This design was run with a modified .lib file in place of the original IHP SG13G2 PDK's. Gate delays, capacitances and power were changed (see the excerpt below), so these are not the results of the original IHP SG13G2. The PDK's .lef, .gds and wire RC files are unchanged.

### src/rtl/axi4_lite_pkg.sv
// Shared AXI4-Lite definitions: response codes, read-master state type and
// the response-to-error mapping used when capturing RRESP.
package axi4_lite_pkg;

  localparam logic [1:0] RESP_OKAY   = 2'b00;
  localparam logic [1:0] RESP_EXOKAY = 2'b01;
  localparam logic [1:0] RESP_SLVERR = 2'b10;
  localparam logic [1:0] RESP_DECERR = 2'b11;

  typedef enum logic [1:0] {
    ST_IDLE,
    ST_ADDR,
    ST_DATA,
    ST_RESP
  } rd_state_e;

  function automatic logic resp_is_err(input logic [1:0] rresp);
    return (rresp == RESP_SLVERR) || (rresp == RESP_DECERR);
  endfunction

endpackage

### src/rtl/axi4_lite_timeout_ctr.sv
// Per-phase cycle counter for the AXI4-Lite read master; expired_o flags the
// last permitted cycle of a phase (count == TIMEOUT_CYCLES-1).
module axi4_lite_timeout_ctr #(
  parameter int TIMEOUT_CYCLES = 256
) (
  input  logic clk,
  input  logic rst,
  input  logic clear_i,
  input  logic enable_i,
  output logic expired_o
);

  localparam int CW = $clog2(TIMEOUT_CYCLES);

  logic [CW-1:0] cnt_q;

  always_ff @(posedge clk or posedge rst) begin
    if (rst) begin
      cnt_q <= '0;
    end else if (clear_i) begin
      cnt_q <= '0;
    end else if (enable_i) begin
      cnt_q <= cnt_q + 1'b1;
    end
  end

  assign expired_o = enable_i && (cnt_q == CW'(TIMEOUT_CYCLES - 1));

endmodule

### src/rtl/axi4_lite_read_master.sv
// Single-outstanding AXI4-Lite read initiator. Define AXI4_LITE_RD_TIMEOUT_EN
// to abort an AR or R phase after TIMEOUT_CYCLES cycles without a handshake.
module axi4_lite_read_master
  import axi4_lite_pkg::*;
#(
  parameter int ADDR_WIDTH     = 32,
  parameter int DATA_WIDTH     = 32,
  parameter int TIMEOUT_CYCLES = 256
) (
  input  logic                  clk,
  input  logic                  rst,
  input  logic                  req_valid,
  input  logic [ADDR_WIDTH-1:0] req_addr,
  output logic                  req_ready,
  output logic                  resp_valid,
  output logic [DATA_WIDTH-1:0] resp_data,
  output logic                  resp_err,
  output logic                  resp_timeout,
  output logic [ADDR_WIDTH-1:0] M_AXI_ARADDR,
  output logic                  M_AXI_ARVALID,
  input  logic                  M_AXI_ARREADY,
  input  logic [DATA_WIDTH-1:0] M_AXI_RDATA,
  input  logic [1:0]            M_AXI_RRESP,
  input  logic                  M_AXI_RVALID,
  output logic                  M_AXI_RREADY
);

  if (TIMEOUT_CYCLES < 2) begin : g_timeout_param_chk
    $error("TIMEOUT_CYCLES must be at least 2");
  end

  rd_state_e             state_q;
  logic [ADDR_WIDTH-1:0] addr_q;
  logic [DATA_WIDTH-1:0] data_q;
  logic                  err_q;
  logic                  timeout_q;
  logic                  timeout_hit;

`ifdef AXI4_LITE_RD_TIMEOUT_EN
  logic in_phase;
  logic phase_clear;

  assign in_phase    = (state_q == ST_ADDR) || (state_q == ST_DATA);
  // Clearing outside a phase and on the AR handshake gives count 0 in the first cycle of each phase.
  assign phase_clear = !in_phase || ((state_q == ST_ADDR) && M_AXI_ARREADY);

  axi4_lite_timeout_ctr #(
    .TIMEOUT_CYCLES(TIMEOUT_CYCLES)
  ) u_timeout_ctr (
    .clk      (clk),
    .rst      (rst),
    .clear_i  (phase_clear),
    .enable_i (in_phase),
    .expired_o(timeout_hit)
  );
`else
  assign timeout_hit = 1'b0;
`endif

  always_ff @(posedge clk or posedge rst) begin
    if (rst) begin
      state_q   <= ST_IDLE;
      addr_q    <= '0;
      data_q    <= '0;
      err_q     <= 1'b0;
      timeout_q <= 1'b0;
    end else begin
      case (state_q)
        ST_IDLE: begin
          if (req_valid) begin
            addr_q  <= req_addr;
            state_q <= ST_ADDR;
          end
        end
        ST_ADDR: begin
          if (M_AXI_ARREADY) begin
            state_q <= ST_DATA;
          end else if (timeout_hit) begin
            data_q    <= '0;
            err_q     <= 1'b1;
            timeout_q <= 1'b1;
            state_q   <= ST_RESP;
          end
        end
        ST_DATA: begin
          if (M_AXI_RVALID) begin
            data_q    <= M_AXI_RDATA;
            err_q     <= resp_is_err(M_AXI_RRESP);
            timeout_q <= 1'b0;
            state_q   <= ST_RESP;
          end else if (timeout_hit) begin
            data_q    <= '0;
            err_q     <= 1'b1;
            timeout_q <= 1'b1;
            state_q   <= ST_RESP;
          end
        end
        ST_RESP: state_q <= ST_IDLE;
        default: state_q <= ST_IDLE;
      endcase
    end
  end

  assign req_ready     = (state_q == ST_IDLE);
  assign M_AXI_ARVALID = (state_q == ST_ADDR);
  assign M_AXI_RREADY  = (state_q == ST_DATA);
  assign resp_valid    = (state_q == ST_RESP);
  assign M_AXI_ARADDR  = addr_q;
  assign resp_data     = data_q;
  assign resp_err      = err_q;
  assign resp_timeout  = timeout_q;

endmodule

### config.mk
export PLATFORM = ihp-sg13g2
export DESIGN_NAME = axi4_lite_read_master
export DESIGN_NICKNAME = d
export VERILOG_FILES = /design/src/rtl/axi4_lite_pkg.sv /design/src/rtl/axi4_lite_timeout_ctr.sv /design/src/rtl/axi4_lite_read_master.sv
export SDC_FILE = /design/constraint.sdc
export NUM_CORES = 1
export LEC_CHECK = 0
export BUFFER_PORTS_ARGS = -buffer_cell sg13g2_buf_2
export CORE_UTILIZATION = 23
export CTS_CLUSTER_DIAMETER = 100
export CTS_CLUSTER_SIZE = 8
export DETAILED_ROUTE_END_ITERATION = 10
export LIB_FILES = /design/modified/sg13g2_stdcell_typ_1p20V_25C.lib
export PLACE_DENSITY = 0.54
export SYNTH_ARGS = -nofsm -noshare
export SYNTH_HDL_FRONTEND = slang
export SYNTH_SLANG_ARGS = --single-unit
### constraint.sdc
create_clock -name clk -period 3.92 [get_ports clk]
set_input_delay 0.784 -clock clk [delete_from_list [all_inputs] [get_ports clk]]
set_output_delay 0.784 -clock clk [all_outputs]
set_load 0.02 [all_outputs]
### ihp-sg13g2_excerpts/config.mk
# Excerpt of ihp-sg13g2/config.mk
# A value set with ?= is a default, which the design's own settings replace.
export DONT_USE_CELLS += \
sg13g2_lgcp_1 \
sg13g2_sighold \
sg13g2_slgcp_1 \
sg13g2_dfrbp_2
export CORE_MARGIN ?= 17.5
export PLACE_DENSITY ?= 0.65
export MIN_ROUTING_LAYER    ?= Metal2
export MAX_ROUTING_LAYER    ?= Metal5
### ihp-sg13g2_excerpts/tech.lef
# Excerpt of ihp-sg13g2/lef/sg13g2_tech.lef
LAYER Metal1
  TYPE ROUTING ;
  DIRECTION HORIZONTAL ;
  PITCH 0.42 ;
  WIDTH 0.16 ;
END Metal1
LAYER Metal2
  TYPE ROUTING ;
  DIRECTION VERTICAL ;
  PITCH 0.48 ;
  WIDTH 0.20 ;
END Metal2
LAYER Metal3
  TYPE ROUTING ;
  DIRECTION HORIZONTAL ;
  PITCH 0.42 ;
  WIDTH 0.20 ;
END Metal3
LAYER Metal4
  TYPE ROUTING ;
  DIRECTION VERTICAL ;
  PITCH 0.48 ;
  WIDTH 0.20 ;
END Metal4
LAYER Metal5
  TYPE ROUTING ;
  DIRECTION HORIZONTAL ;
  PITCH 0.42 ;
  WIDTH 0.20 ;
END Metal5
# Excerpt of ihp-sg13g2/lef/sg13g2_stdcell.lef
SITE CoreSite
  CLASS CORE ;
  SIZE 0.48 BY 3.78 ;
END CoreSite
### ihp-sg13g2_excerpts/setRC.tcl
# Excerpt of ihp-sg13g2/setRC.tcl
# Resistance in kohm and capacitance in pF, per um of wire. Final timing uses extracted values instead.
set_layer_rc -layer Metal2 -resistance 2.53519E-03 -capacitance 1.69121E-04
set_layer_rc -layer Metal3 -resistance 1.54329E-03 -capacitance 1.82832E-04
set_layer_rc -layer Metal4 -resistance 6.31424E-04 -capacitance 1.66454E-04
set_layer_rc -layer Metal5 -resistance 6.84051E-04 -capacitance 8.57431E-05
set_wire_rc -signal -resistance 2.07259E-03 -capacitance 1.73072E-04
set_wire_rc -clock -resistance 2.48603E-03 -capacitance 1.44812E-04
### ihp-sg13g2_excerpts/modified/cells.lib
/* modified .lib: these are not the original PDK's values */
/* Excerpt of the modified library that the flow read. Cells: for some kinds of gate, the type with
   the most total area after synthesis of the first run. It also covers part of the worst setup path
   after synthesis of the first run. Delay tables are given for some arcs of that path, cut to the
   rows and columns near its slews and loads. Where several tables fit an arc's edges, the slowest
   sets its delay; tables that set no delay on this path are left out. The other tables are samples,
   cut to their first index points. Other cells, attributes and tables are omitted. */
/* /design/modified/sg13g2_stdcell_typ_1p20V_25C.lib (modified) */
library (sg13g2_stdcell_typ_1p20V_25C) {
  delay_model : table_lookup;
  capacitive_load_unit (1,pf);
  leakage_power_unit : "1pW";
  time_unit : "1ns";
  voltage_unit : "1V";
  nom_voltage : 1.2;
  power_lut_template (POWER_7x7ds1) {
    variable_1 : input_transition_time;
    variable_2 : total_output_net_capacitance;
  }
  lu_table_template (TIMING_DELAY_7x7ds1) {
    variable_1 : input_net_transition;
    variable_2 : total_output_net_capacitance;
  }
  power_lut_template (passive_POWER_7x1ds1) {
    variable_1 : input_transition_time;
  }
  cell (sg13g2_a21o_1) {
    area : 12.7008;
    cell_leakage_power : 170.96;
    pin (X) {
      direction : "output";
      function : "((A1*A2)+B1)";
      timing () {
        related_pin : "A1";
        timing_sense : positive_unate;
        timing_type : combinational;
        cell_rise (TIMING_DELAY_7x7ds1) {
          index_1 ("0.0186, 0.0966, 0.174");
          index_2 ("0.001, 0.0234, 0.039");
          values ( \
            "0.113884, 0.213559, 0.275617", \
            "0.164467, 0.264317, 0.326346", \
            "0.200314, 0.301748, 0.363825" \
          );
        }
      }
    }
    pin (A1) {
      direction : "input";
      capacitance : 0.00266323;
      rise_capacitance : 0.00265578;
      fall_capacitance : 0.00267069;
    }
    pin (A2) {
      direction : "input";
      capacitance : 0.00275119;
      rise_capacitance : 0.00279436;
      fall_capacitance : 0.00270801;
    }
    pin (B1) {
      direction : "input";
      capacitance : 0.002579;
      rise_capacitance : 0.00264204;
      fall_capacitance : 0.00251596;
    }
  }
  cell (sg13g2_and2_1) {
    area : 9.072;
    cell_leakage_power : 118.345;
    pin (X) {
      direction : "output";
      function : "(A*B)";
      timing () {
        related_pin : "A";
        timing_sense : positive_unate;
        timing_type : combinational;
        cell_rise (TIMING_DELAY_7x7ds1) {
          index_1 ("0.0186, 0.0966");
          index_2 ("0.001, 0.0234, 0.039");
          values ( \
            "0.0914905, 0.186413, 0.246723", \
            "0.135912, 0.232178, 0.292383" \
          );
        }
      }
    }
    pin (A) {
      direction : "input";
      capacitance : 0.00302565;
      rise_capacitance : 0.0030278;
      fall_capacitance : 0.00302348;
    }
    pin (B) {
      direction : "input";
      capacitance : 0.00301798;
      rise_capacitance : 0.0030815;
      fall_capacitance : 0.00295446;
    }
  }
  cell (sg13g2_buf_4) {
    area : 14.5152;
    pin (X) {
      direction : "output";
      function : "A";
      timing () {
        related_pin : "A";
        timing_sense : positive_unate;
        timing_type : combinational;
        cell_rise (TIMING_DELAY_7x7ds1) {
          index_1 ("0.0966, 0.174, 0.3294");
          index_2 ("0.001, 0.0936, 0.156");
          values ( \
            "0.124944, 0.210183, 0.258793", \
            "0.157697, 0.245681, 0.294103", \
            "0.206478, 0.300418, 0.347615" \
          );
        }
      }
    }
    pin (A) {
      direction : "input";
      capacitance : 0.00451662;
      rise_capacitance : 0.00470822;
      fall_capacitance : 0.00432503;
    }
  }
  cell (sg13g2_buf_8) {
    area : 23.5872;
    cell_leakage_power : 367.126;
    pin (X) {
      direction : "output";
      function : "A";
      internal_power () {
        related_pin : "A";
        rise_power (POWER_7x7ds1) {
          index_1 ("0.0186, 0.0966, 0.174");
          index_2 ("0.001, 0.1872, 0.312");
          values ( \
            "0.0424419, 0.0472959, 0.0475415", \
            "0.0416058, 0.0449647, 0.046126", \
            "0.0421283, 0.0442617, 0.0445268" \
          );
        }
      }
    }
    pin (A) {
      direction : "input";
      capacitance : 0.0104503;
      rise_capacitance : 0.0106248;
      fall_capacitance : 0.0102757;
    }
  }
  cell (sg13g2_dfrbpq_1) {
    area : 48.9888;
    cell_leakage_power : 357.361;
    pin (Q) {
      direction : "output";
      function : "IQ";
      timing () {
        related_pin : "CLK";
        timing_sense : non_unate;
        timing_type : rising_edge;
        cell_rise (TIMING_DELAY_7x7ds1) {
          index_1 ("0.0186, 0.0966, 0.174");
          index_2 ("0.001, 0.0234");
          values ( \
            "0.254789, 0.361136", \
            "0.316029, 0.423314", \
            "0.35787, 0.464957" \
          );
        }
      }
    }
    pin (CLK) {
      direction : "input";
      capacitance : 0.00246502;
      rise_capacitance : 0.00264272;
      fall_capacitance : 0.00225769;
      internal_power () {
        rise_power (passive_POWER_7x1ds1) {
          index_1 ("0.0186, 0.0966, 0.174");
          values ( \
            "0.0130352, 0.0125794, 0.0126105" \
          );
        }
      }
    }
    pin (D) {
      direction : "input";
      capacitance : 0.00126346;
      rise_capacitance : 0.00125448;
      fall_capacitance : 0.00127245;
    }
    pin (RESET_B) {
      direction : "input";
      capacitance : 0.00452713;
      rise_capacitance : 0.00453597;
      fall_capacitance : 0.00451976;
    }
    ff (IQ,IQN) {
      clear : "RESET_B'";
      clocked_on : "CLK";
      next_state : "D";
    }
  }
  cell (sg13g2_inv_1) {
    area : 5.4432;
    cell_leakage_power : 40.322;
    pin (Y) {
      direction : "output";
      function : "!(A)";
      timing () {
        related_pin : "A";
        timing_sense : negative_unate;
        timing_type : combinational;
        cell_rise (TIMING_DELAY_7x7ds1) {
          index_1 ("0.0186, 0.0966, 0.174");
          index_2 ("0.001, 0.0234");
          values ( \
            "0.0335205, 0.138382", \
            "0.0649284, 0.207628", \
            "0.0806187, 0.262479" \
          );
        }
      }
    }
    pin (A) {
      direction : "input";
      capacitance : 0.00289612;
      rise_capacitance : 0.00294839;
      fall_capacitance : 0.00284387;
    }
  }
  cell (sg13g2_mux2_1) {
    area : 18.144;
    cell_leakage_power : 145.34;
    pin (X) {
      direction : "output";
      function : "(!S*A0)+(S*A1)";
      timing () {
        related_pin : "S";
        timing_sense : negative_unate;
        timing_type : combinational;
        when : "(A0 * !A1)";
        cell_fall (TIMING_DELAY_7x7ds1) {
          index_1 ("0.0186, 0.0966");
          index_2 ("0.001, 0.0234");
          values ( \
            "0.218999, 0.323401", \
            "0.271747, 0.376035" \
          );
        }
      }
      internal_power () {
        related_pin : "S";
        rise_power (POWER_7x7ds1) {
          index_1 ("0.0186, 0.0966");
          index_2 ("0.001, 0.0234");
          values ( \
            "0.0132521, 0.0138078", \
            "0.0131187, 0.0136462" \
          );
        }
      }
    }
    pin (A0) {
      direction : "input";
      capacitance : 0.00322544;
      rise_capacitance : 0.00327469;
      fall_capacitance : 0.00317617;
    }
    pin (A1) {
      direction : "input";
      capacitance : 0.00334615;
      rise_capacitance : 0.0033952;
      fall_capacitance : 0.00329709;
    }
    pin (S) {
      direction : "input";
      capacitance : 0.00585836;
      rise_capacitance : 0.00591204;
      fall_capacitance : 0.00580467;
    }
  }
  cell (sg13g2_nand2_1) {
    area : 7.2576;
    pin (Y) {
      direction : "output";
      function : "!(A*B)";
      timing () {
        related_pin : "A";
        timing_sense : negative_unate;
        timing_type : combinational;
        cell_rise (TIMING_DELAY_7x7ds1) {
          index_1 ("0.0186, 0.0966");
          index_2 ("0.0234, 0.039");
          values ( \
            "0.0920719, 0.137902", \
            "0.137284, 0.184748" \
          );
        }
      }
    }
    pin (A) {
      direction : "input";
      capacitance : 0.00389601;
      rise_capacitance : 0.00395231;
      fall_capacitance : 0.0038397;
    }
    pin (B) {
      direction : "input";
      capacitance : 0.00402046;
      rise_capacitance : 0.00417964;
      fall_capacitance : 0.00386127;
    }
  }
  cell (sg13g2_nand2_2) {
    area : 10.8864;
    cell_leakage_power : 101.175;
    pin (Y) {
      direction : "output";
      function : "!(A*B)";
    }
    pin (A) {
      direction : "input";
      capacitance : 0.00754869;
      rise_capacitance : 0.0076737;
      fall_capacitance : 0.00742369;
    }
    pin (B) {
      direction : "input";
      capacitance : 0.00771273;
      rise_capacitance : 0.00803562;
      fall_capacitance : 0.00738983;
    }
  }
  cell (sg13g2_nor2b_1) {
    area : 9.072;
    cell_leakage_power : 112.022;
    pin (Y) {
      direction : "output";
      function : "!(A+!B_N)";
      timing () {
        related_pin : "A";
        timing_sense : negative_unate;
        timing_type : combinational;
        cell_rise (TIMING_DELAY_7x7ds1) {
          index_1 ("0.0186, 0.0966");
          index_2 ("0.001, 0.0234");
          values ( \
            "0.0540427, 0.257175", \
            "0.0891288, 0.311141" \
          );
        }
      }
    }
    pin (A) {
      direction : "input";
      capacitance : 0.00283578;
      rise_capacitance : 0.00290746;
      fall_capacitance : 0.00276409;
    }
    pin (B_N) {
      direction : "input";
      capacitance : 0.00219795;
      rise_capacitance : 0.00222725;
      fall_capacitance : 0.00216867;
    }
  }
  cell (sg13g2_o21ai_1) {
    area : 9.072;
    cell_leakage_power : 131.706;
    pin (Y) {
      direction : "output";
      function : "!((A1+A2)*B1)";
      timing () {
        related_pin : "A1";
        timing_sense : negative_unate;
        timing_type : combinational;
        cell_rise (TIMING_DELAY_7x7ds1) {
          index_1 ("0.0186, 0.0966");
          index_2 ("0.001, 0.0234, 0.039");
          values ( \
            "0.111625, 0.373457, 0.552743", \
            "0.159232, 0.427573, 0.607332" \
          );
        }
      }
    }
    pin (A1) {
      direction : "input";
      capacitance : 0.00445045;
      rise_capacitance : 0.00457272;
      fall_capacitance : 0.00432817;
    }
    pin (A2) {
      direction : "input";
      capacitance : 0.00440959;
      rise_capacitance : 0.00465635;
      fall_capacitance : 0.00416283;
    }
    pin (B1) {
      direction : "input";
      capacitance : 0.00423671;
      rise_capacitance : 0.0043555;
      fall_capacitance : 0.00411792;
    }
  }
  cell (sg13g2_tielo) {
    area : 7.2576;
    cell_leakage_power : 58.4265;
    pin (L_LO) {
      direction : "output";
      function : "0";
    }
  }
}
The following results are with the modified .lib, not the original.
# Yosys cells after proc, flatten, opt, wreduce, memory -nomap -nowiden
# Cells that the tools add are included.
# W data, S select, Z words.
[classes]
n_eq_ne = 8
n_mux = 7
n_reduce_logical = 5
[ops]
columns = ["cell", "count"]
rows = [
  ["$mux W32", 1],
  ["$eq A2 B2 Y1 const B", 4],
  ["$pmux W2 S4", 1],
  ["$mux W2", 3],
  ["$ne A2 B2 Y1 const B", 2],
  ["$reduce_and A2 Y1", 2],
  ["$reduce_and A3 Y1", 1],
  ["$eq A2 B1 Y1 const B", 1],
  ["$logic_not A2 Y1", 1],
  ["$mux W1", 2],
  ["$ne A2 B1 Y1 const B", 1],
  ["$logic_or A1 B1 Y1", 1],
]
[totals]
regBits = 68
inputBits = 71

# Longest topological paths before layout
# Gate-level depths: netlist of the first run.
[logic_depth]
word_depth = 3
mapped_depth = 4
depth_no_buf = 3

# Worst setup path before layout of the first run
# Ideal clock, no wire load.
[synth_path]
kind = "input-to-reg"
startpoint = "input port req_valid"
endpoint = "register addr_q[0], in the netlist M_AXI_ARADDR[0]"
setup_ns = 0.211
arrival_time_ns = 1.335
setup_slack_ns = 2.374
cell_stages = 3
cell_sequence = "nand2_1 -> buf_4 -> mux2_1"
[synth_via]
elab_chain_len = 1
[synth_rtl]
columns = ["item", "line_no", "text"]
rows = [
  ["from (decl)", "axi4_lite_read_master.sv:12", "input logic req_valid,"],
  ["$reduce_and A2 Y1 (no line)", "--", ""],
  ["to (signal assigned)", "axi4_lite_read_master.sv:71", "addr_q <= req_addr;"],
  ["to (decl)", "axi4_lite_read_master.sv:33", "logic [ADDR_WIDTH-1:0] addr_q;"],
]
# No other way between the ends.
# A chain may end at the register's enable or synchronous reset.

# Worst setup path after layout of the first run
[layout_path]
startpoint = "register state_q[1]"
endpoint = "output port M_AXI_RREADY"
[layout_via]
elab_chain_len = 1
[layout_rtl]
columns = ["item", "line_no", "text"]
rows = [
  ["from (decl)", "axi4_lite_read_master.sv:32", "rd_state_e state_q;"],
  ["from (signal assigned)", "axi4_lite_read_master.sv:62", "state_q <= ST_IDLE;"],
  ["from (signal assigned)", "axi4_lite_read_master.sv:72", "state_q <= ST_ADDR;"],
  ["from (signal assigned)", "axi4_lite_read_master.sv:77", "state_q <= ST_DATA;"],
  ["$eq A2 B2 Y1", "axi4_lite_read_master.sv:106", "assign M_AXI_RREADY = (state_q == ST_DATA);"],
  ["to (decl)", "axi4_lite_read_master.sv:25", "output logic M_AXI_RREADY"],
]
# No other way between the ends.

# The excerpt's cells in the synthesized netlist of the first run
[synth_cells_by_type]
columns = ["lib_cell", "count", "area_um2"]
rows = [
  ["dfrbpq_1", 67, 3282.2],
  ["mux2_1", 62, 1124.9],
  ["buf_8", 3, 70.8],
  ["buf_4", 3, 43.5],
  ["nor2b_1", 2, 18.1],
  ["a21o_1", 1, 12.7],
  ["nand2_2", 1, 10.9],
  ["and2_1", 1, 9.1],
  ["o21ai_1", 1, 9.1],
  ["nand2_1", 1, 7.3],
  ["tielo", 1, 7.3],
  ["inv_1", 1, 5.4],
  ["types not in the excerpt (6)", 8, 108.9],
  ["all cells", 152, 4710.2],
]

# Worst setup path after synthesis of the first run, arc by arc
# Ideal clock, no wire load.
[synth_launch]
kind = "input-to-reg"
input_arrival_ns = 0.7840
[synth_arcs]
columns = ["lib_cell", "pins", "edge_in_out", "input_slew_ns", "fanout", "load_cap_pF", "arc_delay_ns"]
rows = [
  ["nand2_1", "A->Y", "fall->rise", 0.0000, 5, 0.0260, 0.0887],
  ["buf_4", "A->X", "rise->rise", 0.1372, 10, 0.0591, 0.1965],
  ["mux2_1", "S->X", "rise->fall", 0.0858, 1, 0.0013, 0.2657],
]
[synth_capture]
arrival_time_ns = 1.3349
required_time_ns = 3.7086
setup_slack_ns = 2.3737

The following results are with the modified .lib, not the original.
==> flow_metrics.env, run 1 <==
export IMPL_synth_common_cells="67 x dfrbpq_1, 62 x mux2_1, 3 x buf_4, 3 x buf_8, 3 x mux2_2"
export IMPL_viasPerCell=5.05
export IMPL_avgSynthCellArea_um2=31.0
export IMPL_rsz0062_at_grt="false"
export IMPL_max_freq_mhz=494
export IMPL_seqPwrFrac_pct=47.1
export IMPL_clk_path_buf_depth=2
export IMPL_antenna_found_initial=0
export IMPL_nNetsFinal=393
export IMPL_grt_overflow=0
export IMPL_cts_tree="built"
export IMPL_grt_pass1_vias=2068
export IMPL_postCtsSetupRepairBufs=0
export IMPL_io_pins=141
export IMPL_utilization_pct=34.3
export IMPL_synth_main_ff_cell="dfrbpq_1"
export IMPL_leakagePower_nw=836
export IMPL_cts_resized=0
export IMPL_start_util_pct=23.6
export IMPL_drt_pass1_iterations=4
export IMPL_drv_slew=0
export IMPL_max_cap_violations=0
export IMPL_grt_pass1_wl_um=15200
export IMPL_p_comb_share_pct=25.9
export IMPL_tightest_slew_ns=0.361
export IMPL_critPathMaxFanout=6
export IMPL_min_path_cells=1
export IMPL_fin_skew_ns=0.0111
export IMPL_status="finished, violations left"
export IMPL_worstSetupStartpointType="flip-flop"
export IMPL_clock_latency_ns=0.36
export IMPL_synth_distinct_cells=18
export IMPL_hold_buffers=0
export IMPL_die_y_um=178
export IMPL_timing_worst_setup_path_type="reg -> out"
export IMPL_violations="fanout limit"
export IMPL_yosys_area_top_type_share_pct=69.7
export IMPL_finalSetupTns_ns=0
export IMPL_reg2reg_to="resp_data[19]"
export IMPL_dieArea_mm2=0.0317
export IMPL_mappedNetlistArea_mm2=0.00471
export IMPL_p_int_w=0.00296
export IMPL_hold_class="reg -> reg"
export IMPL_drt_iter0_drc=38
export IMPL_r2r_setup_slack_ns=1.96
export IMPL_antenna_left=0
export IMPL_arrival_ns=1.24
export IMPL_clock_power_share_pct=27.0
export IMPL_ir_worst_vdd_uv=3650
export IMPL_whs_endpoint="M_AXI_ARADDR[0]"
export IMPL_gp_congestion=0.549
export IMPL_cts_root_buf="buf_8"
export IMPL_finalPower_w=0.00375
export IMPL_ys_ff_latch=67
export IMPL_clk_pin_slew_ns=0.03
export IMPL_drv_fanout=1
export IMPL_drive_gt1_share_pct=48.3
export IMPL_ys_top_cells_by_area="dfrbpq_1 70%, mux2_1 24%, buf_8 1.5%"
export IMPL_diodes=0
export IMPL_htreeDepth=4
export IMPL_yosysMostFrequentCell="dfrbpq_1"
export IMPL_swShare_pct=21.1
export IMPL_clkSinkCount=67
export IMPL_ys_seq_area_share_pct=69.7
export IMPL_finalHoldViolCount=0
export IMPL_power_density_mw_per_mm2=549
export IMPL_crit_required_ns=3.14
export IMPL_r2r_cells=5
export IMPL_fin_crit_ns=2.02
export IMPL_timing_rr_start="state_q[1]"
export IMPL_vias=1682
export IMPL_wl_per_cell_um=30.6
export IMPL_tapCellCount=0
export IMPL_finalSetupViolCount=0
export IMPL_yosys_area_top_type="dfrbpq_1"
export IMPL_die_width_um=178
export IMPL_synth_cells=152
export IMPL_grt_max_degree=17
export IMPL_core_mm2=0.0199
export IMPL_drt_total_wl_um=10200
export IMPL_max_slew_margin_pct=85.6
export IMPL_drcViolationCount=0
export IMPL_hpwl_um=8270
export IMPL_finalCritPeriodShare_pct=51.6
export IMPL_critPathCaptureType="output port"
export IMPL_syn2layout_area_growth_pct=45.0
export IMPL_yosys_warnings=1
export IMPL_grt_use_total_pct=4.46
export IMPL_num_rows=37
export IMPL_syn_nets=223
export IMPL_numCtsBuffers=17
export IMPL_switchingPower_w=0.000792
export IMPL_io_buffers=138
export IMPL_hp_start="M_AXI_ARADDR[0]"
==> per-stage QoR <==
stage / instance area, um^2 / hold slack [ns] / setup slack, ns / cells
floorplan: 4710 / 0.553 / 0.928 / 152
global placement: 5990 / 0.525 / 1.70 / 303
detailed placement: 5990 / 0.525 / 1.69 / 303
CTS: 6830 / 0.544 / 1.86 / 333
global route: 6830 / 0.558 / 1.74 / 333
finish: 6830 / 0.536 / 1.90 / 333
==> final cells by class <==
cell class	instances	area, um^2
Sequential cell	67	3280
Fill cell	1285	13100
Tie cell	1	7.26
Multi-Input combinational cell	76	1290
Inverter	1	5.44
Timing Repair Buffer	158	1400
Clock buffer	30	844
==> sequential cells by signal, summed over array words and instances, names as in the netlist <==
signal        flops
M_AXI_ARADDR     32
resp_data        32
state_q           2
resp_err          1
==> critical path: stages, from the launching register on <==
cell      delay (ns)
dfrbpq_1        0.39
nor2b_2         0.32
buf_2           0.17
==> logic make-up after synthesis <==
group                  Yosys count  synth area share, %
AOI/OAI and AO/OA                3                0.655
buffers and inverters            8                 2.70
DFF                             67                 69.7
muxes                           65                 25.2
other                            1                0.154
and+or+nand+nor                  8                 1.66
==> placed cells by master (no fill, tap or decap) <==
| master | count |
|---|---|
| buf_2 | 138 |
| dfrbpq_1 | 67 |
| mux2_1 | 62 |
| buf_1 | 33 |
| buf_16 | 16 |
| mux2_2 | 3 |
| nor2b_1 | 2 |
| nor2b_2 | 1 |
| nand2_2 | 1 |
| nor2_2 | 1 |
| nand2_1 | 1 |
| and2_1 | 1 |
| inv_1 | 1 |
| a21oi_1 | 1 |
| nand2b_1 | 1 |
| o21ai_1 | 1 |
| a21o_1 | 1 |
| tielo | 1 |
| buf_8 | 1 |
==> power by group through the flow <==
stage	clock network [W]	registers, W	logic [W]
floorplan	0	0.00195	0.000439
global placement	0	0.00178	0.000994
detailed placement	0	0.00178	0.000995
CTS	0.00103	0.00177	0.000994
global route	0.00107	0.00180	0.00104
finish	0.00101	0.00177	0.000973
==> metal layers <==
metal | wire length [um] | track usage, % | vias to the layer above
Metal2 | 5070 | 9.75 | 743
Metal3 | 5130 | 8.21 | 0
Metal1 | - | - | 939
Metal4 | 0 | 0 | 0
Metal5 | 0 | 0 | -
==> how the worst max path moves through the flow <==
stage	startpoint	endpoint	slack, ns	cells past startpoint
after floorplan	rst	M_AXI_ARADDR[0]	0.93	1
after global placement	req_valid	M_AXI_ARADDR[0]	1.70	5
after detailed placement	req_valid	M_AXI_ARADDR[2]	1.69	5
after CTS	state_q[1]	M_AXI_RREADY	1.86	2
after global routing	state_q[1]	resp_data[19]	1.74	5
final	state_q[1]	M_AXI_RREADY	1.90	2
No activity file was read; power rests on OpenSTA's default activity.
==> run 2, diff against run 1 <==
==> constraint.sdc (replaced) <==
create_clock -name clk -period 2.08 [get_ports clk]
set_input_delay 0.416 -clock clk [delete_from_list [all_inputs] [get_ports clk]]
set_output_delay 0.416 -clock clk [all_outputs]
set_load 0.02 [all_outputs]
The following results are with the modified .lib, not the original.
==> flow_metrics.env, run 2 (synthesis results as in run 1) <==
export IMPL_critPathCaptureType="flip-flop"
export IMPL_die_y_um=178
export IMPL_drive_gt1_share_pct=49.9
export IMPL_viasPerCell=5.10
export IMPL_clk_pin_slew_ns=0.03
export IMPL_critPathMaxFanout=8
export IMPL_swShare_pct=21.3
export IMPL_postCtsSetupRepairBufs=0
export IMPL_max_cap_violations=0
export IMPL_max_freq_mhz=599
export IMPL_crit_start="state_q[1]"
export IMPL_die_width_um=178
export IMPL_clk_path_buf_depth=2
export IMPL_wl_metal4_um=21
export IMPL_wl_per_cell_um=31.0
export IMPL_hold_class="in -> reg"
export IMPL_rsz0062_at_grt="false"
export IMPL_critPathMaxStageDelay_ns=0.38
export IMPL_timing_rr_start="state_q[1]"
export IMPL_cts_root_buf="buf_8"
export IMPL_fin_skew_ns=0.00397
export IMPL_finalSetupViolCount=0
export IMPL_clkSinkCount=67
export IMPL_antenna_left=0
export IMPL_layout_commonest_cell="buf_2"
export IMPL_p_int_w=0.00559
export IMPL_max_slew_margin_pct=87.7
export IMPL_syn2layout_area_growth_pct=46.0
export IMPL_num_rows=37
export IMPL_worst_path_max_delay_cell="dfrbpq_1"
export IMPL_grt_pass1_wl_um=15100
export IMPL_cts_resized=0
export IMPL_dieArea_mm2=0.0317
export IMPL_drt_total_wl_um=10400
export IMPL_worstSetupStartpointType="flip-flop"
export IMPL_start_util_pct=23.6
export IMPL_core_mm2=0.0199
export IMPL_p_comb_share_pct=26.1
export IMPL_hold_ws_ns=0.326
export IMPL_finalCritPeriodShare_pct=80.3
export IMPL_diodes=0
export IMPL_fin_crit_ns=1.67
export IMPL_io_buffers=138
export IMPL_arrival_ns=1.83
export IMPL_power_density_mw_per_mm2=1030
export IMPL_drv_slew=0
export IMPL_seqPwrFrac_pct=46.9
export IMPL_hold_buffers=0
export IMPL_grt_use_total_pct=4.51
export IMPL_cts_tree="built"
export IMPL_io_pins=141
export IMPL_finalSetupTns_ns=0
export IMPL_nNetsFinal=395
export IMPL_timing_worst_setup_path_type="reg -> reg"
export IMPL_antenna_found_initial=0
export IMPL_status="finished, violations left"
export IMPL_drt_iter0_drc=22
export IMPL_routed_wl_metal3_um=5060
export IMPL_tapCellCount=0
export IMPL_numCtsBuffers=17
export IMPL_crit_required_ns=2.24
export IMPL_vias=1710
export IMPL_hp_start="M_AXI_ARREADY"
export IMPL_wl_metal2_um=5310
export IMPL_gp_congestion=0.551
export IMPL_drt_pass1_iterations=4
export IMPL_drcViolationCount=0
export IMPL_clock_power_share_pct=27.0
export IMPL_hpwl_um=8360
export IMPL_htreeDepth=4
export IMPL_violations="fanout limit"
export IMPL_ir_worst_vdd_uv=6320
export IMPL_drv_fanout=1
export IMPL_clock_latency_ns=0.36
export IMPL_fillers=1244
export IMPL_leakagePower_nw=842
export IMPL_finalHoldViolCount=0
export IMPL_grt_overflow=0
export IMPL_grt_pass1_vias=2029
export IMPL_grt_max_degree=17
export IMPL_layout_common_cells="141 x buf_2, 67 x dfrbpq_1, 62 x mux2_1"
export IMPL_path_cells="nor2b_2 > nand2_2 > buf_1 > mux2_2"
export IMPL_tightest_slew_ns=0.310
export IMPL_switchingPower_w=0.00151
-- run 2: cell types whose count changed in the layout (fill, tap and decap cells not counted) --
| cell | previous run | this run |
|---|---|---|
| inv_2 | 0 | 1 |
| inv_1 | 1 | 0 |
| buf_4 | 0 | 1 |
| buf_1 | 33 | 30 |
| buf_8 | 1 | 2 |
| buf_2 | 138 | 141 |
-- run 2: area by class of cell --
type                       count  area (um^2)  share of cell area, %
timing repair buffer         160         1440                   21.0
tie                            1         7.26                  0.106
multi-input combinational     76         1290                   18.8
clock buffer                  30          844                   12.3
inverter                       1         7.26                  0.106
sequential                    67         3280                   47.7
-- run 2: final timing paths --
path                                          to  slack, ns  cells after the start
worst max-delay path               resp_data[13]       0.41                      4
min in group asynchronous       M_AXI_ARADDR[17]       0.57                      2
max in group asynchronous          resp_data[19]       1.07                      4
worst max register to register     resp_data[13]       0.41                      4
worst min-delay path                  state_q[1]       0.33                      2
worst min register to register   M_AXI_ARADDR[0]       0.53                      1
-- run 2: critical path, delay by kind of cell (launching register included) --
kind                   cells  cell delay (ns)
AND/OR/NAND/NOR            2             0.51
flip-flops                 1             0.38
multiplexers               1             0.31
buffers and inverters      1             0.27
-- run 2: through the flow --
step,instances,setup slack (ns),power [W],utilization (%),area [um^2]
detailed placement,305,0.366,0.00525,30.2,6030
global placement,305,0.414,0.00523,30.2,6030
global route,335,0.269,0.00738,34.5,6870
finish,335,0.409,0.00710,34.5,6870
CTS,335,0.371,0.00719,34.5,6870
floorplan,152,0.371,0.00450,-,4710
-- run 2: power by group through the flow --
stage	sequential [W]	clock (W)	combinational, W
6_report	0.00333	0.00192	0.00185
5_1_grt	0.00339	0.00202	0.00196
4_1_cts	0.00335	0.00195	0.00189
3_5_place_dp	0.00336	0	0.00189
3_3_place_gp	0.00335	0	0.00188
2_1_floorplan	0.00367	0	0.000828
-- run 2: metal layers --
metal | vias up | track usage, % | part of all wire, %
Metal2 | 764 | 10.1 | 51
Metal3 | 2 | 8.11 | 49
Metal5 | - | 0 | 0
Metal4 | 0 | 0 | 0.20
Metal1 | 944 | - | -
==> run 3, diff against run 2 <==
--- a/config.mk
+++ b/config.mk
@@ -5,6 +5,7 @@
 export SDC_FILE = /design/constraint.sdc
 export NUM_CORES = 1
 export LEC_CHECK = 0
+export ABC_AREA = 1
 export BUFFER_PORTS_ARGS = -buffer_cell sg13g2_buf_2
 export CORE_UTILIZATION = 23
 export CTS_CLUSTER_DIAMETER = 100
==> constraint.sdc (replaced) <==
create_clock -name clk -period 1.5 [get_ports clk]
set_input_delay 0.3 -clock clk [delete_from_list [all_inputs] [get_ports clk]]
set_output_delay 0.3 -clock clk [all_outputs]
set_load 0.02 [all_outputs]
The following results are with the modified .lib, not the original.
==> flow_metrics.env, run 3 <==
export IMPL_status="finished, violations left"
export IMPL_violations="fanout limit"
export IMPL_antenna_found_initial=0
export IMPL_synth_common_cells="107 x nand2_1, 67 x dfrbpq_1, 33 x nand3_1, 33 x nand4_1, 31 x nand2_2"
export IMPL_antenna_left=0
export IMPL_yosys_area_top_type_share_pct=60.5
export IMPL_synth_cells=309
export IMPL_ir_worst_vdd_uv=8180
export IMPL_r2r_setup_slack_ns=0.16
export IMPL_synth_main_ff_cell="dfrbpq_1"
export IMPL_final_cells=516
export IMPL_finalPower_w=0.0101
export IMPL_drv_fanout=1
export IMPL_drive_gt1_share_pct=42.1
export IMPL_cts_tree="built"
export IMPL_tapCellCount=0
export IMPL_layout_common_cells="151 x buf_2, 106 x nand2_1, 66 x dfrbpq_1"
export IMPL_rsz0062_at_grt="true"
export IMPL_htreeDepth=4
export IMPL_drv_slew=0
export IMPL_dp_cells=476
export IMPL_finalHoldViolCount=0
export IMPL_yosys_warnings=1
export IMPL_hold_buffers=0
export IMPL_ys_seq_area_share_pct=60.5
export IMPL_syn_nets=380
export IMPL_finalSetupViolCount=0
export IMPL_hp_start="M_AXI_RDATA[22]"
export IMPL_design_area_mm2=0.00789
export IMPL_cts_root_buf="buf_8"
export IMPL_layout_commonest_cell="buf_2"
export IMPL_syn2layout_area_growth_pct=45.3
export IMPL_vias=2702
export IMPL_die_y_um=189
export IMPL_io_pins=141
export IMPL_avgSynthCellArea_um2=17.6
export IMPL_ys_top_cells_by_area="dfrbpq_1 60%, nand2_1 14%, nand4_1 6.6%"
export IMPL_hold_class="in -> reg"
export IMPL_power_density_mw_per_mm2=1290
export IMPL_fin_skew_ns=0.00797
export IMPL_leakagePower_nw=973
export IMPL_drt_total_wl_um=13700
export IMPL_clkSinkCount=67
export IMPL_timing_rr_start="state_q[1]"
export IMPL_min_path_cells=3
export IMPL_die_width_um=189
export IMPL_max_slew_margin_pct=89.8
export IMPL_synth_distinct_cells=15
export IMPL_max_freq_mhz=698
export IMPL_timing_worst_setup_path_type="reg -> out"
export IMPL_grt_max_degree=17
export IMPL_r2r_cells=7
export IMPL_crit_path_end="resp_valid"
export IMPL_core_mm2=0.0232
export IMPL_critPathCaptureType="output port"
export IMPL_clk_path_buf_depth=2
export IMPL_mappedNetlistArea_mm2=0.00543
export IMPL_critPathMaxFanout=5
export IMPL_tightest_slew_ns=0.255
export IMPL_crit_top_cell="buf_2"
export IMPL_nNetsFinal=576
export IMPL_reg2reg_to="M_AXI_ARADDR[4]"
export IMPL_arrival_ns=1.13
export IMPL_yosys_area_top_type="dfrbpq_1"
export IMPL_fin_crit_ns=1.43
export IMPL_dieArea_mm2=0.0356
export IMPL_grt_pass1_vias=3039
export IMPL_gp_congestion=0.577
export IMPL_drt_iter0_drc=94
export IMPL_io_buffers=138
export IMPL_path_cells="buf_2 > buf_8 > nand2_2 > inv_2 > buf_2"
export IMPL_hpwl_um=10900
export IMPL_drt_pass1_iterations=4
export IMPL_numCtsBuffers=17
export IMPL_grt_use_total_pct=5.27
export IMPL_crit_start="state_q[1]"
export IMPL_finalCritPeriodShare_pct=95.5
export IMPL_yosysMostFrequentCell="nand2_1"
export IMPL_clock_latency_ns=0.36
export IMPL_hold_ws_ns=0.147
export IMPL_max_cap_violations=0
export IMPL_num_rows=40
export IMPL_worst_path_max_delay_cell="dfrbpq_1"
export IMPL_crit_required_ns=1.20
export IMPL_wl_per_cell_um=26.5
export IMPL_diodes=0
export IMPL_drcViolationCount=0
export IMPL_ys_ff_latch=67
export IMPL_utilization_pct=34.1
export IMPL_grt_overflow=0
export IMPL_viasPerCell=5.24
export IMPL_grt_pass1_wl_um=20800
export IMPL_clk_pin_slew_ns=0.03
export IMPL_start_util_pct=23.4
export IMPL_dpl_cell_area_mm2=0.00686
export IMPL_worstSetupStartpointType="flip-flop"
export IMPL_critPathMaxStageDelay_ns=0.29
## run 3: cell types whose count changed in the layout (fill, tap and decap cells not counted), moves of 3 or more
cell / previous run / this run
nand2_2: 1 / 32
nand2_1: 1 / 106
buf_8: 2 / 7
mux2_2: 3 / 0
buf_1: 30 / 57
nand4_1: 0 / 33
buf_2: 141 / 151
nand3_1: 0 / 33
mux2_1: 62 / 0
## run 3: routing by layer
layer,GRT usage (%),vias up,part of all wire [%],routed length [um]
Metal5,0,-,0,0
Metal4,0,0,0.36,49
Metal3,9.60,15,49,6760
Metal2,11.6,1213,50,6850
Metal1,-,1474,-,-
## run 3: logic make-up after synthesis
logic type	Yosys count	synth area share, %
buffers and inverters	33	6.12
other	1	0.134
flip-flops	67	60.5
AND/OR/NAND/NOR	208	33.3
## run 3: worst min-delay path by stage
| stage | endpoint |
|---|---|
| global route | resp_data[22] |
| CTS | resp_data[22] |
| global placement | resp_data[8] |
| floorplan | M_AXI_ARADDR[0] |
| finish | resp_data[22] |
| detailed placement | resp_err |
## run 3: metrics by stage
step | TNS [ns] | setup WS, ns
floorplan | 0 | 0.211
global placement | 0 | 0.116
detailed placement | 0 | 0.0978
CTS | 0 | 0.000765
global route | -0.0481 | -0.0347
finish | 0 | 0.0673
## run 3: final cells by class
| class | count | area [um^2] |
|---|---|---|
| fill | 1507 | 15300 |
| sequential | 67 | 3280 |
| timing repair buffer | 204 | 1870 |
| multi-input combinational | 208 | 1820 |
| clock buffer | 30 | 844 |
| inverter | 6 | 58.1 |
| tie | 1 | 7.26 |
## run 3: where the power goes
group,switching (W),internal [W],total (W)
Combinational,0.00163,0.00130,0.00292
Clock,0.000683,0.00196,0.00265
Sequential,0.000368,0.00420,0.00457
Total,0.00268,0.00746,0.0101
## run 3: worst max-delay path: cells and delay by family (launching register included)
family,cells,cell delay [ns]
simple gates,1,0.07
buf+inv,4,0.40
flops,1,0.29
## run 3: what timing repair did
| item | 4_1_cts | 5_1_grt |
|---|---|---|
| resized for setup | 11 | 8 |
| endpoints found under the setup margin | 4 | 30 |
| setup buffers | 4 | 7 |
| pin swaps | 1 | 1 |
